The PDK used here is ASAP7 with modified .lib files: the timing, capacitance and power values were changed, while the .lef, .gds and wire RC files are unchanged. All results below are for the modified .lib, and differ from what the original PDK gives.

[src/rtl/mem_access_stage_pkg.sv]
// Shared encodings for the memory/writeback stage: access sizes, funct3 codes, FSM states.
package mem_access_stage_pkg;

  localparam logic [1:0] SzB = 2'b00;
  localparam logic [1:0] SzH = 2'b01;
  localparam logic [1:0] SzW = 2'b10;

  // funct3[UnsBit] selects zero-extension on loads
  localparam int unsigned UnsBit = 2;

  localparam logic [2:0] F3Lb  = 3'b000;
  localparam logic [2:0] F3Lh  = 3'b001;
  localparam logic [2:0] F3Lw  = 3'b010;
  localparam logic [2:0] F3Lbu = 3'b100;
  localparam logic [2:0] F3Lhu = 3'b101;
  localparam logic [2:0] F3Sb  = 3'b000;
  localparam logic [2:0] F3Sh  = 3'b001;
  localparam logic [2:0] F3Sw  = 3'b010;

  typedef enum logic {StIdle, StBusy} state_e;

endpackage

[src/rtl/lsu_lane_align.sv]
// Byte-lane steering for stores and lane extraction/extension for loads.
module lsu_lane_align
  import mem_access_stage_pkg::*;
(
  input  logic [1:0]  size,
  input  logic        uns,
  input  logic [1:0]  off,
  input  logic [31:0] wd,
  input  logic [31:0] rdata,
  output logic [3:0]  be,
  output logic [31:0] wdata,
  output logic [31:0] ld_data,
  output logic        misalign
);

  logic [31:0] shifted;

  always_comb begin
    shifted  = rdata >> {off, 3'b000};
    be       = 4'b0000;
    wdata    = '0;
    ld_data  = shifted;
    misalign = 1'b0;
    case (size)
      SzB: begin
        be      = 4'b0001 << off;
        wdata   = {4{wd[7:0]}};
        ld_data = {{24{~uns & shifted[7]}}, shifted[7:0]};
      end
      SzH: begin
        be       = 4'b0011 << off;
        wdata    = {2{wd[15:0]}};
        ld_data  = {{16{~uns & shifted[15]}}, shifted[15:0]};
        misalign = off[0];
      end
      SzW: begin
        be       = 4'hF;
        wdata    = wd;
        misalign = |off;
      end
      default: misalign = 1'b1;
    endcase
  end

endmodule

[src/rtl/mem_access_stage.sv]
// Memory/writeback stage: single-outstanding dmem req/ack, load extension, one wb beat per retire.
module mem_access_stage
  import mem_access_stage_pkg::*;
#(
  parameter int unsigned TIMEOUT = 255
) (
  input  logic        CLK,
  input  logic        RST,
  input  logic        ex_valid,
  output logic        ex_ready,
  input  logic        ex_store,
  input  logic        ex_load,
  input  logic        ex_we_reg,
  input  logic [2:0]  ex_funct3,
  input  logic [31:0] ex_addr,
  input  logic [31:0] ex_wd_mem,
  input  logic [31:0] ex_wd_reg,
  input  logic [4:0]  ex_rd,
  output logic        dmem_req,
  output logic        dmem_we,
  output logic [31:0] dmem_addr,
  output logic [3:0]  dmem_be,
  output logic [31:0] dmem_wdata,
  input  logic        dmem_ack,
  input  logic [31:0] dmem_rdata,
  output logic        wb_valid,
  output logic        wb_we,
  output logic [4:0]  wb_rd,
  output logic [31:0] wb_wd,
  output logic        misalign,
  output logic        timeout_err
);

  localparam int unsigned CntW = (TIMEOUT > 1) ? $clog2(TIMEOUT + 1) : 1;
  localparam logic [CntW-1:0] CntLast = CntW'(TIMEOUT - 1);

  state_e          state_q;
  logic [CntW-1:0] cnt_q;
  logic            is_load_q;
  logic [1:0]      size_q;
  logic [1:0]      off_q;
  logic            uns_q;
  logic [4:0]      rd_q;

  logic        busy, accept, timed_out;
  logic [1:0]  al_size, al_off;
  logic        al_uns;
  logic [3:0]  al_be;
  logic [31:0] al_wdata, al_ld_data;
  logic        al_misalign;

  assign busy      = (state_q == StBusy);
  assign ex_ready  = (state_q == StIdle) && !RST;
  assign accept    = ex_valid && ex_ready;
  assign timed_out = (TIMEOUT != 0) && (cnt_q == CntLast);

  // In IDLE the aligner decodes the incoming beat; in BUSY it extracts load data from the latch.
  assign al_size = busy ? size_q : ex_funct3[1:0];
  assign al_uns  = busy ? uns_q  : ex_funct3[UnsBit];
  assign al_off  = busy ? off_q  : ex_addr[1:0];

  lsu_lane_align u_align (
    .size     (al_size),
    .uns      (al_uns),
    .off      (al_off),
    .wd       (ex_wd_mem),
    .rdata    (dmem_rdata),
    .be       (al_be),
    .wdata    (al_wdata),
    .ld_data  (al_ld_data),
    .misalign (al_misalign)
  );

  always_ff @(posedge CLK) begin
    if (RST) begin
      state_q     <= StIdle;
      cnt_q       <= '0;
      is_load_q   <= 1'b0;
      size_q      <= '0;
      off_q       <= '0;
      uns_q       <= 1'b0;
      rd_q        <= '0;
      dmem_req    <= 1'b0;
      dmem_we     <= 1'b0;
      dmem_addr   <= '0;
      dmem_be     <= '0;
      dmem_wdata  <= '0;
      wb_valid    <= 1'b0;
      wb_we       <= 1'b0;
      wb_rd       <= '0;
      wb_wd       <= '0;
      misalign    <= 1'b0;
      timeout_err <= 1'b0;
    end else begin
      wb_valid    <= 1'b0;
      wb_we       <= 1'b0;
      wb_rd       <= '0;
      wb_wd       <= '0;
      misalign    <= 1'b0;
      timeout_err <= 1'b0;
      case (state_q)
        StIdle: begin
          if (accept) begin
            if (!(ex_store || ex_load)) begin
              wb_valid <= 1'b1;
              wb_we    <= ex_we_reg && (ex_rd != '0);
              wb_rd    <= ex_rd;
              wb_wd    <= ex_wd_reg;
            end else if (al_misalign) begin
              wb_valid <= 1'b1;
              wb_rd    <= ex_rd;
              misalign <= 1'b1;
            end else begin
              state_q    <= StBusy;
              cnt_q      <= '0;
              is_load_q  <= !ex_store;
              size_q     <= ex_funct3[1:0];
              uns_q      <= ex_funct3[UnsBit];
              off_q      <= ex_addr[1:0];
              rd_q       <= ex_rd;
              dmem_req   <= 1'b1;
              dmem_we    <= ex_store;
              dmem_addr  <= {ex_addr[31:2], 2'b00};
              dmem_be    <= al_be;
              dmem_wdata <= al_wdata;
            end
          end
        end
        StBusy: begin
          // An ack in the timeout cycle takes priority and retires normally.
          if (dmem_ack || timed_out) begin
            state_q    <= StIdle;
            cnt_q      <= '0;
            dmem_req   <= 1'b0;
            dmem_we    <= 1'b0;
            dmem_addr  <= '0;
            dmem_be    <= '0;
            dmem_wdata <= '0;
            wb_valid   <= 1'b1;
            wb_rd      <= rd_q;
            if (dmem_ack) begin
              wb_we <= is_load_q && (rd_q != '0);
              wb_wd <= is_load_q ? al_ld_data : '0;
            end else begin
              timeout_err <= 1'b1;
            end
          end else if (TIMEOUT != 0) begin
            cnt_q <= cnt_q + CntW'(1);
          end
        end
        default: state_q <= StIdle;
      endcase
    end
  end

endmodule

[config.mk]
export PLATFORM = asap7
export DESIGN_NAME = mem_access_stage
export DESIGN_NICKNAME = d
export VERILOG_FILES = /design/src/rtl/mem_access_stage_pkg.sv /design/src/rtl/lsu_lane_align.sv /design/src/rtl/mem_access_stage.sv
export SDC_FILE = /design/constraint.sdc
export NUM_CORES = 1
export LEC_CHECK = 0
export BUFFER_PORTS_ARGS = -buffer_cell BUFx2_ASAP7_75t_R
export CORE_MARGIN = 1
export CORE_UTILIZATION = 37
export CORNER = TC
export CTS_BUF_LIST = BUFx4_ASAP7_75t_R BUFx8_ASAP7_75t_R BUFx16f_ASAP7_75t_R
export DETAILED_ROUTE_END_ITERATION = 10
export PLACE_DENSITY_LB_ADDON = 0.25
export RECOVER_POWER = 25
export SYNTH_ARGS = -nofsm -noshare
export SYNTH_HDL_FRONTEND = slang
export SYNTH_SLANG_ARGS = --single-unit
export TC_NLDM_LIB_FILES = /design/modified/asap7sc7p5t_AO_RVT_TT_nldm_211120.lib /design/modified/asap7sc7p5t_INVBUF_RVT_TT_nldm_220122.lib /design/modified/asap7sc7p5t_OA_RVT_TT_nldm_211120.lib /design/modified/asap7sc7p5t_SIMPLE_RVT_TT_nldm_211120.lib /design/modified/asap7sc7p5t_SEQ_RVT_TT_nldm_220123.lib
[constraint.sdc]
# times in ps, capacitances in fF
create_clock -name CLK -period 615 [get_ports CLK]
set_input_delay 30.75 -clock CLK [delete_from_list [all_inputs] [get_ports CLK]]
set_output_delay 30.75 -clock CLK [all_outputs]
set_load 0.5 [all_outputs]
[asap7_excerpts/config.mk]
# From asap7/config.mk (excerpt)
# A value set with ?= is a default, which the design's own settings replace.
export DONT_USE_CELLS          = *x1p*_ASAP7* *xp*_ASAP7*
export DONT_USE_CELLS          += SDF* ICG*
export IO_PLACER_H             ?= M4
export IO_PLACER_V             ?= M5
export MIN_ROUTING_LAYER       ?= M2
export MIN_CLK_ROUTING_LAYER   ?= M4
export MAX_ROUTING_LAYER       ?= M7
[asap7_excerpts/tech.lef]
# From asap7/lef/asap7_tech_1x_201209.lef (excerpt)
LAYER M2
  TYPE ROUTING ;
  DIRECTION HORIZONTAL ;
  WIDTH 0.018 ;
  PITCH 0.045 0.036 ;
END M2
LAYER M3
  TYPE ROUTING ;
  DIRECTION VERTICAL ;
  PITCH 0.036 ;
  WIDTH 0.018 ;
END M3
LAYER M4
  TYPE ROUTING ;
  DIRECTION HORIZONTAL ;
  PITCH 0.048 ;
  WIDTH 0.024 ;
END M4
LAYER M5
  TYPE ROUTING ;
  DIRECTION VERTICAL ;
  PITCH 0.048 ;
  WIDTH 0.024 ;
END M5
LAYER M6
  TYPE ROUTING ;
  DIRECTION HORIZONTAL ;
  PITCH 0.064 ;
  WIDTH 0.032 ;
END M6
LAYER M7
  TYPE ROUTING ;
  DIRECTION VERTICAL ;
  PITCH 0.064 ;
  WIDTH 0.032 ;
  TYPE ROUTING ;
  DIRECTION VERTICAL ;
END M7
# From asap7/lef/asap7sc7p5t_28_R_1x_220121a.lef (excerpt)
SITE asap7sc7p5t
  CLASS CORE ;
  SIZE 0.054 BY 0.270 ;
END asap7sc7p5t
[asap7_excerpts/setRC.tcl]
# From asap7/setRC.tcl (excerpt)
# Resistance in kohm and capacitance in fF, per um of wire. Final timing uses extracted values instead.
set_layer_rc -layer M2 -resistance 4.62311E-02 -capacitance 1.84542E-01
set_layer_rc -layer M3 -resistance 3.63251E-02 -capacitance 1.53955E-01
set_layer_rc -layer M4 -resistance 2.03083E-02 -capacitance 1.89434E-01
set_layer_rc -layer M5 -resistance 1.93005E-02 -capacitance 1.71593E-01
set_layer_rc -layer M6 -resistance 1.18619E-02 -capacitance 1.76146E-01
set_layer_rc -layer M7 -resistance 1.25311E-02 -capacitance 1.47030E-01
set_wire_rc -signal -resistance 3.23151E-02 -capacitance 1.73323E-01
set_wire_rc -clock -resistance 5.13971E-02 -capacitance 1.44549E-01
[asap7_excerpts/modified/cells.lib]
/* modified .lib: these are not the original PDK's values */
/* An excerpt, not the whole library; the values are the modified ones that the flow read. It holds,
   for a selection of cell families, the type with the most instances after synthesis (run 1). Some
   cells of the worst setup path after synthesis (run 1) are included. Delay tables are given for
   some arcs of that path, cut to the rows and columns near its slews and loads. Where several
   tables fit an arc's edges, the slowest sets its delay; tables that set no delay on this path are
   left out. The other tables are samples, cut to their first index points. All files have the units
   and conditions of the first. Everything else is left out. */
/* /design/modified/asap7sc7p5t_AO_RVT_TT_nldm_211120.lib (modified) */
library (asap7sc7p5t_AO_RVT_TT_nldm_211120) {
  delay_model : table_lookup;
  capacitive_load_unit (1,ff);
  leakage_power_unit : "1pW";
  time_unit : "1ps";
  voltage_unit : "1V";
  nom_voltage : 0.7;
  lu_table_template (delay_template_7x7_x1) {
    variable_1 : input_net_transition;
    variable_2 : total_output_net_capacitance;
  }
  cell (AO211x2_ASAP7_75t_R) {
    area : 0.23328;
    pin (Y) {
      direction : output;
      function : "(A1 * A2) + (B) + (C)";
      timing () {
        related_pin : "C";
        timing_sense : positive_unate;
        timing_type : combinational;
        when : "(A1 * !A2 * !B)";
        cell_rise (delay_template_7x7_x1) {
          index_1 ("20, 40, 80");
          index_2 ("2.88, 5.76, 11.52");
          values ( \
            "37.3965, 45.2722, 59.9287", \
            "45.12, 53.089, 67.7542", \
            "56.4009, 64.5241, 79.414" \
          );
        }
      }
    }
    pin (A1) {
      direction : input;
      capacitance : 1.05844;
      rise_capacitance : 1.04098;
      fall_capacitance : 1.05844;
    }
    pin (A2) {
      direction : input;
      capacitance : 0.997296;
      rise_capacitance : 0.988408;
      fall_capacitance : 0.997296;
    }
    pin (B) {
      direction : input;
      capacitance : 0.959557;
      rise_capacitance : 0.94353;
      fall_capacitance : 0.959557;
    }
    pin (C) {
      direction : input;
      capacitance : 1.00605;
      rise_capacitance : 1.00605;
      fall_capacitance : 1.00391;
    }
  }
  cell (AO21x1_ASAP7_75t_R) {
    area : 0.08748;
    leakage_power () {
      value : 74.0131;
    }
    pin (Y) {
      direction : output;
      function : "(A1 * A2) + (B)";
    }
    pin (A1) {
      direction : input;
      capacitance : 0.650549;
      rise_capacitance : 0.650549;
      fall_capacitance : 0.64055;
    }
    pin (A2) {
      direction : input;
      capacitance : 0.666923;
      rise_capacitance : 0.666923;
      fall_capacitance : 0.666444;
    }
    pin (B) {
      direction : input;
      capacitance : 0.667762;
      rise_capacitance : 0.660477;
      fall_capacitance : 0.667762;
    }
  }
}
/* /design/modified/asap7sc7p5t_INVBUF_RVT_TT_nldm_220122.lib (modified) */
library (asap7sc7p5t_INVBUF_RVT_TT_nldm_211120) {
  lu_table_template (delay_template_7x7_x1) {
    variable_1 : input_net_transition;
    variable_2 : total_output_net_capacitance;
  }
  cell (BUFx2_ASAP7_75t_R) {
    area : 0.0729;
    leakage_power () {
      value : 62.756;
    }
    pin (Y) {
      direction : output;
      function : "A";
    }
    pin (A) {
      direction : input;
      capacitance : 0.518251;
      rise_capacitance : 0.518251;
      fall_capacitance : 0.518203;
    }
  }
  cell (BUFx6f_ASAP7_75t_R) {
    area : 0.1458;
    pin (Y) {
      direction : output;
      function : "A";
      timing () {
        related_pin : "A";
        timing_sense : positive_unate;
        timing_type : combinational;
        cell_rise (delay_template_7x7_x1) {
          index_1 ("10, 20, 40");
          index_2 ("2.88, 5.76, 11.52, 23.04");
          values ( \
            "13.3001, 15.2575, 18.7069, 25.1437", \
            "15.9777, 17.9271, 21.3622, 27.7932", \
            "20.0153, 22.0245, 25.4973, 31.9605" \
          );
        }
      }
    }
    pin (A) {
      direction : input;
      capacitance : 1.16678;
      rise_capacitance : 1.16564;
      fall_capacitance : 1.16678;
    }
  }
  cell (INVx1_ASAP7_75t_R) {
    area : 0.04374;
    leakage_power () {
      value : 38.3691;
    }
    pin (Y) {
      direction : output;
      function : "!A";
    }
    pin (A) {
      direction : input;
      capacitance : 0.799707;
      rise_capacitance : 0.799707;
      fall_capacitance : 0.799345;
    }
  }
  cell (INVx8_ASAP7_75t_R) {
    area : 0.1458;
    pin (Y) {
      direction : output;
      function : "!A";
      timing () {
        related_pin : "A";
        timing_sense : negative_unate;
        timing_type : combinational;
        cell_fall (delay_template_7x7_x1) {
          index_1 ("10, 20");
          index_2 ("5.76, 11.52, 23.04");
          values ( \
            "5.57538, 7.46586, 11.0361", \
            "7.26135, 9.72834, 13.5434" \
          );
        }
      }
    }
    pin (A) {
      direction : input;
      capacitance : 5.94764;
      rise_capacitance : 5.94764;
      fall_capacitance : 5.94415;
    }
  }
}
/* /design/modified/asap7sc7p5t_OA_RVT_TT_nldm_211120.lib (modified) */
library (asap7sc7p5t_OA_RVT_TT_nldm_211120) {
  lu_table_template (delay_template_7x7_x1) {
    variable_1 : input_net_transition;
    variable_2 : total_output_net_capacitance;
  }
  power_lut_template (power_template_7x7_x1) {
    variable_1 : input_transition_time;
    variable_2 : total_output_net_capacitance;
  }
  cell (OA211x2_ASAP7_75t_R) {
    area : 0.11664;
    leakage_power () {
      value : 117.25;
    }
    pin (Y) {
      direction : output;
      function : "(A1 * B * C) + (A2 * B * C)";
      timing () {
        related_pin : "A1";
        timing_sense : positive_unate;
        timing_type : combinational;
        cell_rise (delay_template_7x7_x1) {
          index_1 ("10, 20, 40");
          index_2 ("1.44, 2.88");
          values ( \
            "19.2111, 22.1166", \
            "21.3564, 24.2514", \
            "25.3723, 28.2792" \
          );
        }
      }
      internal_power () {
        related_pin : "C";
        when : "(!A1 * A2 * B)";
        rise_power (power_template_7x7_x1) {
          index_1 ("5, 10");
          index_2 ("1.44, 2.88, 5.76");
          values ( \
            "0.120418, 0.124373, 0.129427", \
            "0.119156, 0.123201, 0.128602" \
          );
        }
      }
    }
    pin (A1) {
      direction : input;
      capacitance : 0.527139;
      rise_capacitance : 0.521773;
      fall_capacitance : 0.527139;
    }
    pin (A2) {
      direction : input;
      capacitance : 0.558261;
      rise_capacitance : 0.557983;
      fall_capacitance : 0.558261;
    }
    pin (B) {
      direction : input;
      capacitance : 0.425317;
      rise_capacitance : 0.425317;
      fall_capacitance : 0.418553;
    }
    pin (C) {
      direction : input;
      capacitance : 0.43681;
      rise_capacitance : 0.43681;
      fall_capacitance : 0.427524;
    }
  }
}
/* /design/modified/asap7sc7p5t_SIMPLE_RVT_TT_nldm_211120.lib (modified) */
library (asap7sc7p5t_SIMPLE_RVT_TT_nldm_211120) {
  lu_table_template (delay_template_7x7_x1) {
    variable_1 : input_net_transition;
    variable_2 : total_output_net_capacitance;
  }
  power_lut_template (power_template_7x7_x1) {
    variable_1 : input_transition_time;
    variable_2 : total_output_net_capacitance;
  }
  cell (AND3x1_ASAP7_75t_R) {
    area : 0.08748;
    leakage_power () {
      value : 46.3496;
    }
    pin (Y) {
      direction : output;
      function : "(A * B * C)";
    }
    pin (A) {
      direction : input;
      capacitance : 0.802067;
      rise_capacitance : 0.801179;
      fall_capacitance : 0.802067;
    }
    pin (B) {
      direction : input;
      capacitance : 0.7521;
      rise_capacitance : 0.7521;
      fall_capacitance : 0.735897;
    }
    pin (C) {
      direction : input;
      capacitance : 0.751114;
      rise_capacitance : 0.751114;
      fall_capacitance : 0.733417;
    }
  }
  cell (AND4x2_ASAP7_75t_R) {
    area : 0.11664;
    pin (Y) {
      direction : output;
      function : "(A * B * C * D)";
      timing () {
        related_pin : "A";
        timing_sense : positive_unate;
        timing_type : combinational;
        cell_rise (delay_template_7x7_x1) {
          index_1 ("10, 20");
          index_2 ("2.88, 5.76, 11.52, 23.04");
          values ( \
            "29.6795, 35.5872, 45.6071, 63.8907", \
            "31.6378, 37.5391, 47.5696, 65.8457" \
          );
        }
      }
    }
    pin (A) {
      direction : input;
      capacitance : 0.807979;
      rise_capacitance : 0.806662;
      fall_capacitance : 0.807979;
    }
    pin (B) {
      direction : input;
      capacitance : 0.749571;
      rise_capacitance : 0.749571;
      fall_capacitance : 0.734702;
    }
    pin (C) {
      direction : input;
      capacitance : 0.746209;
      rise_capacitance : 0.746209;
      fall_capacitance : 0.72955;
    }
    pin (D) {
      direction : input;
      capacitance : 0.76951;
      rise_capacitance : 0.76951;
      fall_capacitance : 0.752254;
    }
  }
  cell (NAND2x1_ASAP7_75t_R) {
    area : 0.08748;
    leakage_power () {
      value : 68.4266;
    }
    pin (Y) {
      direction : output;
      function : "(!A) + (!B)";
      timing () {
        related_pin : "A";
        timing_sense : negative_unate;
        timing_type : combinational;
        cell_rise (delay_template_7x7_x1) {
          index_1 ("10, 20, 40");
          index_2 ("1.44, 2.88");
          values ( \
            "17.124, 23.6353", \
            "21.1926, 27.7846", \
            "28.6119, 36.3241" \
          );
        }
      }
    }
    pin (A) {
      direction : input;
      capacitance : 0.990183;
      rise_capacitance : 0.990183;
      fall_capacitance : 0.953971;
    }
    pin (B) {
      direction : input;
      capacitance : 0.990331;
      rise_capacitance : 0.988843;
      fall_capacitance : 0.990331;
    }
  }
  cell (NOR2x1_ASAP7_75t_R) {
    area : 0.08748;
    leakage_power () {
      value : 50.0583;
    }
    pin (Y) {
      direction : output;
      function : "(!A * !B)";
      timing () {
        related_pin : "A";
        timing_sense : negative_unate;
        timing_type : combinational;
        cell_rise (delay_template_7x7_x1) {
          index_1 ("5, 10");
          index_2 ("0.72, 1.44");
          values ( \
            "11.0154, 14.3454", \
            "12.8, 16.1562" \
          );
        }
      }
    }
    pin (A) {
      direction : input;
      capacitance : 0.931265;
      rise_capacitance : 0.896281;
      fall_capacitance : 0.931265;
    }
    pin (B) {
      direction : input;
      capacitance : 0.945977;
      rise_capacitance : 0.945977;
      fall_capacitance : 0.94368;
    }
  }
  cell (OR3x1_ASAP7_75t_R) {
    area : 0.08748;
    leakage_power () {
      value : 62.2355;
    }
    pin (Y) {
      direction : output;
      function : "(A) + (B) + (C)";
      timing () {
        related_pin : "A";
        timing_sense : positive_unate;
        timing_type : combinational;
        cell_fall (delay_template_7x7_x1) {
          index_1 ("5, 10, 20");
          index_2 ("0.72, 1.44, 2.88");
          values ( \
            "20.0817, 22.8855, 27.5186", \
            "20.8928, 23.6974, 28.3158", \
            "23.1316, 25.9295, 30.5422" \
          );
        }
      }
      internal_power () {
        related_pin : "C";
        rise_power (power_template_7x7_x1) {
          index_1 ("5, 10");
          index_2 ("0.72, 1.44, 2.88");
          values ( \
            "0.060857, 0.0634032, 0.0656", \
            "0.0586132, 0.0611121, 0.0637075" \
          );
        }
      }
    }
    pin (A) {
      direction : input;
      capacitance : 0.66249;
      rise_capacitance : 0.66249;
      fall_capacitance : 0.660141;
    }
    pin (B) {
      direction : input;
      capacitance : 0.619429;
      rise_capacitance : 0.606752;
      fall_capacitance : 0.619429;
    }
    pin (C) {
      direction : input;
      capacitance : 0.61975;
      rise_capacitance : 0.60589;
      fall_capacitance : 0.61975;
    }
  }
  cell (TIELOx1_ASAP7_75t_R) {
    area : 0.04374;
    leakage_power () {
      value : 1.24169;
    }
    pin (L) {
      direction : output;
      function : "0";
    }
  }
}
/* /design/modified/asap7sc7p5t_SEQ_RVT_TT_nldm_220123.lib (modified) */
library (asap7sc7p5t_SEQ_RVT_TT_nldm_220123) {
  lu_table_template (delay_template_7x7) {
    variable_1 : input_net_transition;
    variable_2 : total_output_net_capacitance;
  }
  power_lut_template (passive_power_template_7x1) {
    variable_1 : input_transition_time;
  }
  cell (DFFHQNx1_ASAP7_75t_R) {
    area : 0.2916;
    leakage_power () {
      value : 153.924;
    }
    pin (QN) {
      direction : output;
      function : "IQN";
      timing () {
        related_pin : "CLK";
        timing_sense : non_unate;
        timing_type : rising_edge;
        cell_rise (delay_template_7x7) {
          index_1 ("5, 10");
          index_2 ("0.72, 1.44, 2.88, 5.76");
          values ( \
            "35.1642, 38.8189, 44.7712, 54.7519", \
            "36.4585, 40.1173, 46.0709, 56.0502" \
          );
        }
      }
    }
    pin (CLK) {
      direction : input;
      capacitance : 0.678872;
      rise_capacitance : 0.678488;
      fall_capacitance : 0.678872;
      internal_power () {
        when : "(!D * !QN)";
        fall_power (passive_power_template_7x1) {
          index_1 ("5, 10");
          values ( \
            "0.384471, 0.382171" \
          );
        }
      }
    }
    pin (D) {
      direction : input;
      capacitance : 0.799115;
      rise_capacitance : 0.799115;
      fall_capacitance : 0.79466;
    }
    ff (IQN,IQNN) {
      clocked_on : "CLK";
      next_state : "!D";
    }
  }
}
(results with the modified .lib)
## Word-level counts from Yosys, hierarchy flattened

Cells that the tools add are included.
Widths: inputs -> output; s select.

- Bits in registers: 131
- Bits in latches: 0
- RAM bits: 0
- Bits in read-only memories: 0
- Input bits: 143
- Output and inout bits: 112
- Logic and storage cells: 116
- Memories kept: 0

- Add/subtract/negate cells: 1
- $mul: 0
- Div/mod/pow operators: 0
- $lt $le $gt $ge: 0
- Equality and inequality tests: 7
- Shifts and indexed selects: 3
- Muxes and demuxes: 62
- Bitwise logic cells: 8
- Reductions and logical operators: 17

Operators by type and width:

| operator | number |
|---|---|
| $mux 32 | 12 |
| $pmux 32 s2 | 4 |
| $pmux 32 s3 | 1 |
| $mux 8 | 4 |
| $shr 32x5->32 | 1 |
| $mux 1 | 21 |
| $mux 5 | 4 |
| $mux 4 | 4 |
| $pmux 8 s2 | 1 |
| $pmux 4 s3 | 1 |
| $pmux 1 s2 | 5 |
| $pmux 5 s2 | 1 |
| $reduce_bool 5->1 | 2 |
| $add 8x1->8 const B | 1 |
| $eq 8x8->1 const B | 1 |
| $pmux 4 s2 | 1 |
| $reduce_and 4->1 | 2 |
| $not 1->1 | 6 |
| $logic_and 1x1->1 | 4 |
| $mux 2 | 2 |
| $ne 2x1->1 const B | 2 |
| $ne 2x2->1 const B | 2 |
| $reduce_or 4->1 | 1 |
| $shl 1x2->4 const A | 1 |
| other kinds (11) | 14 |

## Longest topological paths before layout

Gate-level depths: netlist (run 1).

- Word-level depth: 8
- Depth in mapped cells: 11
- Gate-level depth less buffers: 6

## Modules after synthesis

Synthesis (run 1) repeated with hierarchy kept, for this count alone.

- Cell total of the unflattened synthesis: 904
- Area, all modules: 103.780 um2

By module, submodules not included:

| module | instances | cells an instance | area each (um2) | seq. area each (um2) |
|---|---|---|---|---|
| mem_access_stage | 1 | 697 | 83.820 | 37.616 |
| lsu_lane_align | 1 | 207 | 19.960 | 0.000 |

## Worst setup path after synthesis (run 1)

Ideal clock, no wire load.

- Kind: flip-flop to flip-flop
- Start: register state_q (netlist: busy)
- End: register wb_wd[21]
- Library setup time: 12.5 ps
- Data arrival time: 267.8 ps
- Required time: 602.5 ps
- Slack: 334.7 ps
- Cell stages (with the launch flop): 11
- Period minus slack after synthesis: 280.3 ps
- Path through: DFFHQNx1 BUFx12f INVx8 BUFx12f OR3x1 NAND2x1 BUFx6f AND4x2 AO211x2 BUFx6f OA211x2

- Longest elaborated chain between the ends: 8

RTL lines:

| what | RTL line | text |
|---|---|---|
| from (decl) | mem_access_stage.sv:37 | `state_e state_q;` |
| from (signal assigned) | mem_access_stage.sv:76 | `state_q <= StIdle;` |
| from (signal assigned) | mem_access_stage.sv:114 | `state_q <= StBusy;` |
| from (signal assigned) | mem_access_stage.sv:132 | `state_q <= StIdle;` |
| $mux 2 / $mux 1 (equally long branches) | mem_access_stage.sv:60, mem_access_stage.sv:59 |  |
| $shr 32x5->32 / $not 1->1 (equally long branches) | lsu_lane_align.sv:19, lsu_lane_align.sv:28, lsu_lane_align.sv:33 |  |
| $and 1x1->1 (on tied branches) | lsu_lane_align.sv:33, lsu_lane_align.sv:28 |  |
| $pmux 32 s2 | lsu_lane_align.sv:24 | `case (size)` |
| $mux 32 | mem_access_stage.sv:143 | `wb_wd <= is_load_q ? al_ld_data : '0;` |
| $mux 32 | mem_access_stage.sv:141 | `if (dmem_ack) begin` |
| $mux 32 | mem_access_stage.sv:131 | `if (dmem_ack \|\| timed_out) begin` |
| $pmux 32 s2 (*) | mem_access_stage.sv:101 | `case (state_q)` |
| to (signal assigned) | mem_access_stage.sv:108 | `wb_wd <= ex_wd_reg;` |
| to (signal assigned) | mem_access_stage.sv:143 |  |
| to (decl) | mem_access_stage.sv:29 | `output logic [31:0] wb_wd,` |

Mark *: on every way between the ends. The rest lies on a longest branch, timed or not.
A chain may end at the register's enable or synchronous reset.

## Final worst setup path (run 1)

- Start: register state_q (netlist: busy)
- End: register dmem_we

- Longest elaborated chain between the ends: 5

RTL lines:

| what | RTL line | text |
|---|---|---|
| $mux 2, or another cell as far along | mem_access_stage.sv:58 | `assign al_size = busy ? size_q : ex_funct3[1:0];` |
| $eq 2x2->1, or another cell as far along | lsu_lane_align.sv:24 |  |
| $pmux 1 s3 / $logic_and 1x1->1 (equally long branches) | lsu_lane_align.sv:24, mem_access_stage.sv:54 |  |
| $ne 2x2->1 (no line) | n/a |  |
| $reduce_and 4->1 (no line) | n/a |  |
| to (signal assigned) | mem_access_stage.sv:122 | `dmem_we <= ex_store;` |
| to (decl) | mem_access_stage.sv:20 | `output logic dmem_we,` |

Parallel ways exist; a longest one is shown, timed or not.

## Use of the excerpt's cells after synthesis (run 1)

Instances and area:

| cell | number | total area (um2) |
|---|---|---|
| DFFHQNx1 | 129 | 37.616 |
| INVx1 | 129 | 5.642 |
| OR3x1 | 77 | 6.736 |
| NAND2x1 | 70 | 6.124 |
| AO21x1 | 69 | 6.036 |
| AND3x1 | 62 | 5.424 |
| BUFx2 | 59 | 4.301 |
| OA211x2 | 57 | 6.648 |
| NOR2x1 | 14 | 1.225 |
| BUFx6f | 3 | 0.437 |
| AO211x2 | 2 | 0.467 |
| INVx8 | 1 | 0.146 |
| AND4x2 | 1 | 0.117 |
| TIELOx1 | 1 | 0.044 |
| other types (19) | 237 | 26.565 |
| total | 911 | 107.528 |

## Worst setup path after synthesis (run 1), arc by arc

Ideal clock, no wire load.

- Kind: flip-flop to flip-flop
- Clock arrival at the launching flip-flop: 0.0 ps

Arc by arc:

| cell | arc | edges | input transition (ps) | output load (fF) | arc delay (ps) | output arrival (ps) |
|---|---|---|---|---|---|---|
| DFFHQNx1 | CLK->QN | rise->rise | 0.0 | 2.27 | 41.0 | 41.0 |
| BUFx12f | A->Y | rise->rise | 24.0 | 14.80 | 20.3 | 61.2 |
| INVx8 | A->Y | rise->fall | 13.7 | 9.41 | 7.5 | 68.8 |
| BUFx12f | A->Y | fall->fall | 8.6 | 6.73 | 14.6 | 83.3 |
| OR3x1 | A->Y | fall->fall | 7.4 | 1.59 | 23.8 | 107.1 |
| NAND2x1 | A->Y | fall->rise | 13.9 | 1.60 | 19.5 | 126.6 |
| BUFx6f | A->Y | rise->rise | 24.4 | 9.66 | 21.2 | 147.7 |
| AND4x2 | A->Y | rise->rise | 15.1 | 6.20 | 37.3 | 185.1 |
| AO211x2 | C->Y | rise->rise | 29.0 | 4.30 | 44.8 | 229.8 |
| BUFx6f | A->Y | rise->rise | 31.7 | 5.22 | 19.9 | 249.8 |
| OA211x2 | A1->Y | rise->rise | 10.2 | 0.80 | 18.0 | 267.8 |

- Data arrival time: 267.8 ps
- Required time: 602.5 ps
- Slack: 334.7 ps

(results with the modified .lib)
==> results of run 1 <==
cell usage in the layout, fill, tap and decap left out, types with 14 or more instances in the layout:
| master | count |
|---|---|
| NOR2x1_ASAP7_75t_R | 14 |
| OA211x2_ASAP7_75t_R | 57 |
| INVx1_ASAP7_75t_R | 129 |
| OR3x1_ASAP7_75t_R | 77 |
| AND2x2_ASAP7_75t_R | 17 |
| AO21x1_ASAP7_75t_R | 69 |
| BUFx16f_ASAP7_75t_R | 17 |
| AOI21x1_ASAP7_75t_R | 57 |
| OA21x2_ASAP7_75t_R | 49 |
| BUFx2_ASAP7_75t_R | 438 |
| AO32x1_ASAP7_75t_R | 26 |
| NAND2x1_ASAP7_75t_R | 70 |
| DFFHQNx1_ASAP7_75t_R | 129 |
| OAI21x1_ASAP7_75t_R | 25 |
| OR2x2_ASAP7_75t_R | 21 |
| AND3x1_ASAP7_75t_R | 62 |
what timing repair did:
item,in CTS,in global routing
resized for setup,0,0
hold buffers,169,18
hold endpoints to repair,107,18
setup buffers,0,0
through the flow:
stage,power [mW],hold WS [ps],std cells
2_1_floorplan,0.266,41.0,912
3_3_place_gp,0.295,47.2,1223
3_5_place_dp,0.295,47.4,1223
4_1_cts,0.650,0.0615,1424
5_1_grt,0.668,0.0945,1442
6_report,0.648,0.699,1442
layout make-up:
class | instances | area (um^2) | area share, %
Inverter | 130 | 5.79 | 3.93
Clock buffer | 18 | 5.55 | 3.78
Tap cell | 124 | 3.62 | 2.46
Timing Repair Buffer | 447 | 32.8 | 22.3
Sequential cell | 129 | 37.6 | 25.6
Clock inverter | 14 | 3.63 | 2.47
Multi-Input combinational cell | 578 | 58.0 | 39.4
Tie cell | 2 | 0.0875 | 0.0595
layer usage:
layer / GRT usage (%) / wire (um) / vias to the layer above
M6: 0 / 0 / 2
M5: 3.99 / 184 / 2
M1: - / - / 3920
M4: 3.15 / 296 / 185
M2: 22.8 / 1180 / 5183
M3: 19.5 / 1440 / 682
M7: 0 / 1 / -
flip-flops by register name (all words and copies together), names as in the netlist, 2 cells and up:
| name | flops |
|---|---|
| cnt_q | 8 |
| dmem_addr | 30 |
| dmem_be | 4 |
| dmem_wdata | 32 |
| off_q | 2 |
| rd_q | 5 |
| size_q | 2 |
| wb_rd | 5 |
| wb_wd | 32 |
how the worst min path moves through the flow:
stage / startpoint / to / cells after the start
after floorplan: dmem_ack / timeout_err$_SDFF_PP0_ / 2
after global placement: dmem_be[3]$_SDFFE_PP0P_ / dmem_be[3]$_SDFFE_PP0P_ / 2
after detailed placement: dmem_be[2]$_SDFFE_PP0P_ / dmem_be[2]$_SDFFE_PP0P_ / 2
after CTS: ex_wd_reg[3] / wb_wd[3]$_SDFF_PP0_ / 5
after global routing: ex_addr[8] / dmem_addr[8]$_SDFFE_PP0P_ / 5
final: ex_wd_mem[27] / dmem_wdata[27]$_SDFFE_PP0P_ / 4
power by group through the flow:
stage | clock (mW) | sequential [mW] | combinational, mW
after floorplan | 0 | 0.185 | 0.0807
after global placement | 0 | 0.186 | 0.109
after detailed placement | 0 | 0.186 | 0.109
after CTS | 0.345 | 0.182 | 0.123
after global routing | 0.355 | 0.181 | 0.132
final | 0.341 | 0.181 | 0.125
cell families after synthesis:
kind of cell	synth area share, %
flops	35.0
simple gates	23.1
compound gates	30.9
other cells	0.0407
buf+inv	11.0
tightest hold or removal path, stage by stage:
cell                 delay [ps]
BUFx2_ASAP7_75t_R            13
NAND2x1_ASAP7_75t_R          12
AO21x1_ASAP7_75t_R           25
AOI21x1_ASAP7_75t_R          14
==> results.cfg, run 1 <==
[die]
core_area_um2 = 285
initial_utilization_pct = 37.8
io-pin-count = 255
die-height_um = 19.0
die_area_um2 = 363
floorplan.rows = 62
die_boundary_width_um = 19.0

[yosys]
synth_top_area_cell = DFFHQNx1_ASAP7_75t_R
yosysWarnings = 1
synth_area_per_cell_um2 = 0.118
synth_top_cells_by_count = DFFHQNx1_ASAP7_75t_R, INVx1_ASAP7_75t_R, OR3x1_ASAP7_75t_R, NAND2x1_ASAP7_75t_R, AO21x1_ASAP7_75t_R
synth.ff_latch_count = 129
syn-instance-count = 911
postSynth.topFlopCell = DFFHQNx1_ASAP7_75t_R
synthArstFlopShare_pct = 0
post-synth-top-area-fraction_pct = 35.0
synth_cell_types = 33
synth_area_leaders = DFFHQNx1_ASAP7_75t_R, OR3x1_ASAP7_75t_R, AOI21x1_ASAP7_75t_R
summed_instance_area_of_the_synthesized_netlist_um2 = 108
synth_sequential_area_ratio_pct = 35.0

[global_routing]
grt-ovfl-total = 0
grt_pass1_wl_um = 4660
first_global_vias = 9264
track_usage_pct = 10.1
grt_start_max_net_pins = 121

[power_and_ir_drop]
power.sequential.fraction_pct = 28.0
power_frac_comb_pct = 19.3
irDropWorstVdd_mv = 2.86
p_leak_nw = 84.8
power.net_switching_uw = 266
intPower_uw = 382
sw_frac_of_total_pct = 41.0
clockPowerShare_pct = 52.7
power_per_cell_area_nw_per_um2 = 4410

[timing]
timing.slew.headroom_pct = -1.20
rsz_0062_raised_after_global_routing = false
final_critical_path_setup_slack_ps = 114
timing.clock.skew_ps = 6.38
hold_violations = 0
min_period_ps = 501
max_clk_rate_mhz = 2000
fin_tns_setup_ps = 0
setup_violators_final = 0
worst-slew-pin-transition_ps = 324
timing.final.max_slew_violations = 17
post-route-period-util_pct = 81.4

[worst_setup_path]
worstSetupEndpointType = flop
worst_setup_path_startpoint = busy$_SDFF_PP0_
terminus_of_the_critical_flop_to_flop_path = dmem_we$_SDFFE_PP0P_
critical-path-slowest-cell = DFFHQNx1_ASAP7_75t_R
worst-path-stages = 6
worst_setup_path_start_kind = flop
crit_end = dmem_we$_SDFFE_PP0P_
crit_arrival_ps = 568
path_class = reg2reg
buffering_stage_count_on_the_worst_path_with_inverters_included = 2
cells_along_the_critical_path = BUFx3 -> AND3x1 -> OA21x2 -> OA31x2 -> BUFx6f -> AO32x1
reg2reg_slack_ps = 114
critical_path.reg2reg.startpoint = busy$_SDFF_PP0_
worstPathMaxFanout = 120
timing.critical_path.required_ps = 683
cp_top_family = compound AO/OA/AOI/OAI gates
worst-r2r-cell-count = 6
cp_slowest_stage_delay_ps = 89

[finish]
n_fill_cell = 1542
antenna-diode-count = 0
syn_to_layout_area_delta_pct = 36.8
postLayoutCoreUtil_pct = 51.7
design_area_final_um2 = 147
layout.nets = 1448
final_layout_size_suffix_gt1_share_pct = 48.4

[placed_design]
place_ws_ps = 195
numPortBuffers = 252
dp.final_hpwl_um = 2120
placed_instance_area_um2 = 124
gp_routability_congestion = 0.561

[drt]
post-route-drc-count = 0
via_total_after_detailed_routing = 9974
routed_wire_length_per_instance_um = 2.15
drtPass1Iterations = 4
drt_first_iter_violations = 366
detail-route-antenna-nets = 0
route.final.wire_length_um = 3100
post_drt_via_cell_ratio = 6.92

[cts]
cts.path.max_buffers = 2
clock-root-buffer = BUFx4_ASAP7_75t_R
clk_latency_ps = 85
cts-buffers-inserted = 17
tritoncts = built
tritoncts_num_sinks = 129
path_clk_slew_ps = 14
htreeDepth = 4

[min_path]
hold_class = in2reg

[outcome]
run_status = finished, violations left
violations = max-slew violations

[job]
drv.max_cap_violation_count = 0
(Power assumes the default switching activity.)
==> inputs of run 2 (changes only) <==
--- a/config.mk
+++ b/config.mk
@@ -5,6 +5,7 @@
 export SDC_FILE = /design/constraint.sdc
 export NUM_CORES = 1
 export LEC_CHECK = 0
+export ABC_AREA = 1
 export BUFFER_PORTS_ARGS = -buffer_cell BUFx2_ASAP7_75t_R
 export CORE_MARGIN = 1
 export CORE_UTILIZATION = 37
==> constraint.sdc (replaced) <==
# times in ps, capacitances in fF
create_clock -name CLK -period 465 [get_ports CLK]
set_input_delay 23.25 -clock CLK [delete_from_list [all_inputs] [get_ports CLK]]
set_output_delay 23.25 -clock CLK [all_outputs]
set_load 0.5 [all_outputs]
(results with the modified .lib)
==> run 2 against run 1 <==
Against the previous run: via count is 5.8% higher; flip-flop and latch count stayed put; final area is 12% higher; register-to-register slack worse by 64 ps; maximum frequency is 21% higher; setup slack worse by 64 ps; power is 41% higher; combinational power is 78% higher; first-iteration DRC count is 63% lower; the flow now finishes without violations.
==> results.cfg, run 2 <==
[outcome]
run_status = finished, final reports clean

[timing]
max_clk_rate_mhz = 2410
setup_violators_final = 0
timing.final.max_slew_violations = 0
timing.slew.headroom_pct = 20.1
timing.clock.skew_ps = 7.69
fin_tns_setup_ps = 0
worst-slew-pin-transition_ps = 256
min_period_ps = 414
hold_violations = 0
post-route-period-util_pct = 89.1
rsz_0062_raised_after_global_routing = false

[global_routing]
track_usage_pct = 9.98
grt-ovfl-total = 0
first_global_vias = 9869
grt_start_max_net_pins = 100
grt_pass1_wl_um = 4690

[finish]
syn_to_layout_area_delta_pct = 50.4
most_frequent_cells_in_the_layout = BUFx2_ASAP7_75t_R, INVx1_ASAP7_75t_R, OAI21x1_ASAP7_75t_R
commonest_non_fill_non_tap_cell_in_the_layout = BUFx2_ASAP7_75t_R
design_area_final_um2 = 165
layout.nets = 1771
final_layout_size_suffix_gt1_share_pct = 49.3
largest_registers = dmem_wdata x32, wb_wd x32, dmem_addr x30
antenna-diode-count = 0
post_layout_nonfiller_instances = 1767

[drt]
route.final.wire_length_um = 3120
drtPass1Iterations = 4
detail-route-antenna-nets = 0
via_total_after_detailed_routing = 10600
post_drt_via_cell_ratio = 5.97
post-route-drc-count = 0
routed_wire_length_per_instance_um = 1.77
drt_first_iter_violations = 137

[cts]
htreeDepth = 4
path_clk_slew_ps = 15
post_cts.resized_instances = 0
cts_hold_buf = 277
clk_latency_ps = 86
postCtsSetupBuffers = 0
tritoncts_num_sinks = 129
clock-root-buffer = BUFx4_ASAP7_75t_R
cts.path.max_buffers = 2
tritoncts = built
cts-buffers-inserted = 17

[yosys]
syn-instance-count = 1008
compound_cell_area_share_of_the_yosys_netlist_pct = 30.4
synthArstFlopShare_pct = 0
synth-xor-area-share_pct = 0.439
synth_top_cells_by_count = INVx1_ASAP7_75t_R, OAI21x1_ASAP7_75t_R, DFFHQNx1_ASAP7_75t_R, AND2x2_ASAP7_75t_R, AND3x1_ASAP7_75t_R
synth.ff_latch_count = 129
synth_area_leaders = DFFHQNx1_ASAP7_75t_R, OAI21x1_ASAP7_75t_R, INVx1_ASAP7_75t_R
synth.most_common_cell = INVx1_ASAP7_75t_R
synth_top_area_cell = DFFHQNx1_ASAP7_75t_R
synth_simple_gate_area_share_pct = 17.9
post_synth_fa_ha_maj_area_fraction_pct = 0
post-synth-top-area-fraction_pct = 34.3
synth_comb_area_leader = compound AO/OA/AOI/OAI gates
synth_area_per_cell_um2 = 0.109
synth_cell_types = 32
synth_sequential_area_ratio_pct = 34.3
summed_instance_area_of_the_synthesized_netlist_um2 = 110
postSynth.topFlopCell = DFFHQNx1_ASAP7_75t_R
yosysWarnings = 1

[min_path]
hold_class = in2reg

[placed_design]
post-place-cells = 1343
placed_instance_area_um2 = 128
gp_routability_congestion = 0.557
dp.final_hpwl_um = 2090
numPortBuffers = 252

[die]
core_area_um2 = 292
io-pin-count = 255
die_boundary_width_um = 19.2
floorplan.rows = 63
initial_utilization_pct = 37.6
die-height_um = 19.2
die_area_um2 = 369

[worst_setup_path]
timing.critical_path.required_ps = 537
crit_arrival_ps = 487
worstSetupEndpointType = flop
path_class = reg2reg
worst_setup_path_start_kind = flop
worstPathMaxFanout = 32

[power_and_ir_drop]
irDropWorstVdd_mv = 3.16
power_per_cell_area_nw_per_um2 = 5530
p_leak_nw = 94.7

[job]
drv.max_cap_violation_count = 0
[run 2: layer usage]
layer	global-route usage, %	routed length (um)	vias up
M5	4.77	194	0
M2	20.8	1110	5445
M7	0	0	-
M4	3.46	300	174
M6	0	0	0
M1	-	-	4352
M3	19.9	1510	584
[run 2: kinds of logic after synthesis]
group / after synthesis
other cells: 1
simple gates: 221
xor+xnor: 3
flops: 129
buf+inv: 371
compound gates: 283
[run 2: critical path: stages, from the launching register on]
cell	delay, ps
DFFHQNx1_ASAP7_75t_R	84
NAND2x1_ASAP7_75t_R	43
OAI21x1_ASAP7_75t_R	41
INVx1_ASAP7_75t_R	21
AND2x2_ASAP7_75t_R	23
OAI21x1_ASAP7_75t_R	18
NOR2x1_ASAP7_75t_R	28
INVx2_ASAP7_75t_R	48
BUFx3_ASAP7_75t_R	46
OAI22x1_ASAP7_75t_R	12
BUFx2_ASAP7_75t_R	19
[run 2: area by class of cell]
class / instances / area [um^2]
Multi-Input combinational cell: 507 / 53.4
Fill cell: 1569 / 127
Timing Repair Buffer: 659 / 48.4
Tie cell: 2 / 0.0875
Tap cell: 126 / 3.67
Sequential cell: 129 / 37.6
Clock inverter: 10 / 1.11
Inverter: 312 / 13.8
Clock buffer: 22 / 6.84
[run 2: final timing paths]
| kind | start | endpoint | slack [ps] | cells past startpoint |
|---|---|---|---|---|
| setup / recovery | busy$_SDFF_PP0_ | dmem_addr[31]$_SDFFE_PP0P_ | 51 | 10 |
| hold reg to reg | dmem_wdata[19]$_SDFFE_PP0P_ | dmem_wdata[19]$_SDFFE_PP0P_ | 38 | 1 |
| setup reg to reg | busy$_SDFF_PP0_ | dmem_addr[31]$_SDFFE_PP0P_ | 51 | 10 |
| hold / removal | RST | dmem_wdata[0]$_SDFFE_PP0P_ | 0.2 | 3 |
[run 2: where the power goes]
| group | total [mW] | internal, mW | switching, mW |
|---|---|---|---|
| Combinational | 0.222 | 0.0872 | 0.135 |
| Sequential | 0.247 | 0.238 | 0.00887 |
| Clock | 0.442 | 0.233 | 0.209 |
[run 2: per-stage QoR]
stage / power, mW / hold slack (ps) / utilization [%] / setup WS [ps]
final: 0.912 / 0.173 / 56.5 / 50.6
after global routing: 0.940 / -0.122 / 56.5 / 33.8
after CTS: 0.901 / -32.4 / 53.6 / 58.2
after detailed placement: 0.434 / 38.3 / 44.0 / 75.4
after global placement: 0.434 / 38.2 / 44.0 / 77.3
after floorplan: 0.389 / 24.9 / - / 190
==> inputs of run 3 (changes only) <==
--- a/config.mk
+++ b/config.mk
@@ -5,7 +5,6 @@
 export SDC_FILE = /design/constraint.sdc
 export NUM_CORES = 1
 export LEC_CHECK = 0
-export ABC_AREA = 1
 export BUFFER_PORTS_ARGS = -buffer_cell BUFx2_ASAP7_75t_R
 export CORE_MARGIN = 1
 export CORE_UTILIZATION = 37
(results with the modified .lib)
==> run 3 against run 2 <==
Against the previous run: count of clock-buffer cells in the layout is 5 lower; sequential power decreased by 3%; setup slack gained 8.5 ps.
==> results.cfg, run 3 (synthesis gave the netlist of run 1 again) <==
[die]
core_area_um2 = 285
die_boundary_width_um = 19.0
die-height_um = 19.0
die_area_um2 = 363
floorplan.rows = 62
io-pin-count = 255
initial_utilization_pct = 37.8

[global_routing]
first_global_vias = 9635
grt-ovfl-total = 0
grt_pass1_wl_um = 4840
grt_start_max_net_pins = 63
track_usage_pct = 10.4

[timing]
timing.final.max_slew_violations = 0
min_period_ps = 406
rsz_0062_raised_after_global_routing = false
timing.hold.ws_ps = 0.994
max_clk_rate_mhz = 2460
worst-slew-pin-transition_ps = 210
hold_violations = 0
post-route-period-util_pct = 87.3
setup_violators_final = 0
timing.clock.skew_ps = 6.86
timing.slew.headroom_pct = 34.3
fin_tns_setup_ps = 0

[drt]
drt_first_iter_violations = 239
route.final.wire_length_um = 3200
detail-route-antenna-nets = 0
drtPass1Iterations = 4
post-route-drc-count = 0
routed_wire_length_per_instance_um = 2.08
via_total_after_detailed_routing = 10500
post_drt_via_cell_ratio = 6.82

[worst_setup_path]
worst_setup_path_startpoint = busy$_SDFF_PP0_
terminus_of_the_critical_flop_to_flop_path = dmem_wdata[11]$_SDFFE_PP0P_
worstSetupEndpointType = flop
worstPathMaxFanout = 16
critical_path.reg2reg.startpoint = busy$_SDFF_PP0_
worst-r2r-cell-count = 9
timing.critical_path.required_ps = 539
reg2reg_slack_ps = 59
crit_arrival_ps = 479
path_class = reg2reg
worst_setup_path_start_kind = flop

[power_and_ir_drop]
p_leak_nw = 90.0
power_per_cell_area_nw_per_um2 = 5550
irDropWorstVdd_mv = 2.94

[min_path]
min_delay_worst_endpoint = cnt_q[4]$_SDFFE_PP0P_
hold_class = in2reg
origin_of_the_worst_min_delay_path = RST
min_path_cells = 2

[cts]
clk_latency_ps = 85
tritoncts = built
post_cts.resized_instances = 0
cts.path.max_buffers = 2
cts-buffers-inserted = 17
path_clk_slew_ps = 14
tritoncts_num_sinks = 129
clock-root-buffer = BUFx4_ASAP7_75t_R
htreeDepth = 4

[placed_design]
gp_routability_congestion = 0.552
dp.final_hpwl_um = 2180
numPortBuffers = 252

[finish]
layout.nets = 1542
largest_registers = dmem_wdata x32, wb_wd x32, dmem_addr x30
n_fill_cell = 1526
layout.area.seq_um2 = 37.6
footprint_of_the_multi_input_gates_um2 = 58.0
commonest_non_fill_non_tap_cell_in_the_layout = BUFx2_ASAP7_75t_R
antenna-diode-count = 0
final_layout_size_suffix_gt1_share_pct = 51.8
syn_to_layout_area_delta_pct = 43.3
most_frequent_cells_in_the_layout = BUFx2_ASAP7_75t_R, INVx1_ASAP7_75t_R, DFFHQNx1_ASAP7_75t_R

[job]
drv.max_cap_violation_count = 0

[outcome]
run_status = finished, final reports clean
[run 3: cell count changes in the layout (fill, tap and decap cells not counted), moves of 41 or more]
cell | before | now
OR3x1_ASAP7_75t_R | 30 | 77
AOI21x1_ASAP7_75t_R | 2 | 57
INVx1_ASAP7_75t_R | 309 | 129
BUFx2_ASAP7_75t_R | 644 | 523
OAI22x1_ASAP7_75t_R | 46 | 0
AO21x1_ASAP7_75t_R | 24 | 69
OAI21x1_ASAP7_75t_R | 160 | 25
AND2x2_ASAP7_75t_R | 58 | 17
[run 3: power by group]
group | internal (mW) | switching (mW)
sequential | 0.232 | 0.00742
clock | 0.196 | 0.246
combinational | 0.0717 | 0.101
total | 0.500 | 0.355
[run 3: how the worst max path moves through the flow]
stage | to | slack (ps) | cells after the start
detailed placement | dmem_wdata[29]$_SDFFE_PP0P_ | 97 | 7
finish | dmem_wdata[11]$_SDFFE_PP0P_ | 59 | 9
global route | dmem_wdata[11]$_SDFFE_PP0P_ | 47 | 9
floorplan | wb_wd[21]$_SDFF_PP0_ | 185 | 10
CTS | dmem_wdata[10]$_SDFFE_PP0P_ | 64 | 9
global placement | dmem_wdata[28]$_SDFFE_PP0P_ | 100 | 7
[run 3: through the flow]
| stage | worst slack [ps] | area, um^2 | utilization, % | power [mW] | std cells |
|---|---|---|---|---|---|
| after CTS | 63.7 | 153 | 53.7 | 0.857 | 1518 |
| final | 59.1 | 154 | 54.1 | 0.855 | 1536 |
| after global placement | 100 | 125 | 44.0 | 0.392 | 1232 |
| after detailed placement | 96.7 | 125 | 44.0 | 0.392 | 1232 |
| after floorplan | 185 | 108 | - | 0.352 | 912 |
| after global routing | 47.5 | 154 | 54.1 | 0.882 | 1536 |
[run 3: timing repair]
| action | in CTS | in global routing |
|---|---|---|
| setup buffers | 0 | 0 |
| hold endpoints to repair | 116 | 12 |
| setup endpoints to repair | 0 | 0 |
| hold buffers | 254 | 18 |
[run 3: critical path, cell delays in order, from the launching register on]
cell                  delay [ps]
DFFHQNx1_ASAP7_75t_R          75
BUFx3_ASAP7_75t_R             41
NAND2x2_ASAP7_75t_R           29
AO222x2_ASAP7_75t_R           66
AO31x2_ASAP7_75t_R            52
BUFx3_ASAP7_75t_R             39
AO21x1_ASAP7_75t_R            34
BUFx2_ASAP7_75t_R             17
AOI21x1_ASAP7_75t_R           13
BUFx2_ASAP7_75t_R             22
[run 3: layout make-up]
class,instances,share of cell area [%]
clock inverter,15,2.51
inverter,130,3.76
multi-input combinational,578,37.7
sequential,129,24.4
tie,2,0.0568
clock buffer,17,3.40
timing repair buffer,541,25.9
tap,124,2.35
[run 3: per-layer routing]
layer,up-vias,wire (um),global-route usage (%)
M6,0,0,0
M5,2,209,4.64
M2,5487,1210,23.3
M4,187,281,2.85
M1,4108,-,-
M7,-,0,0
M3,692,1490,20.0
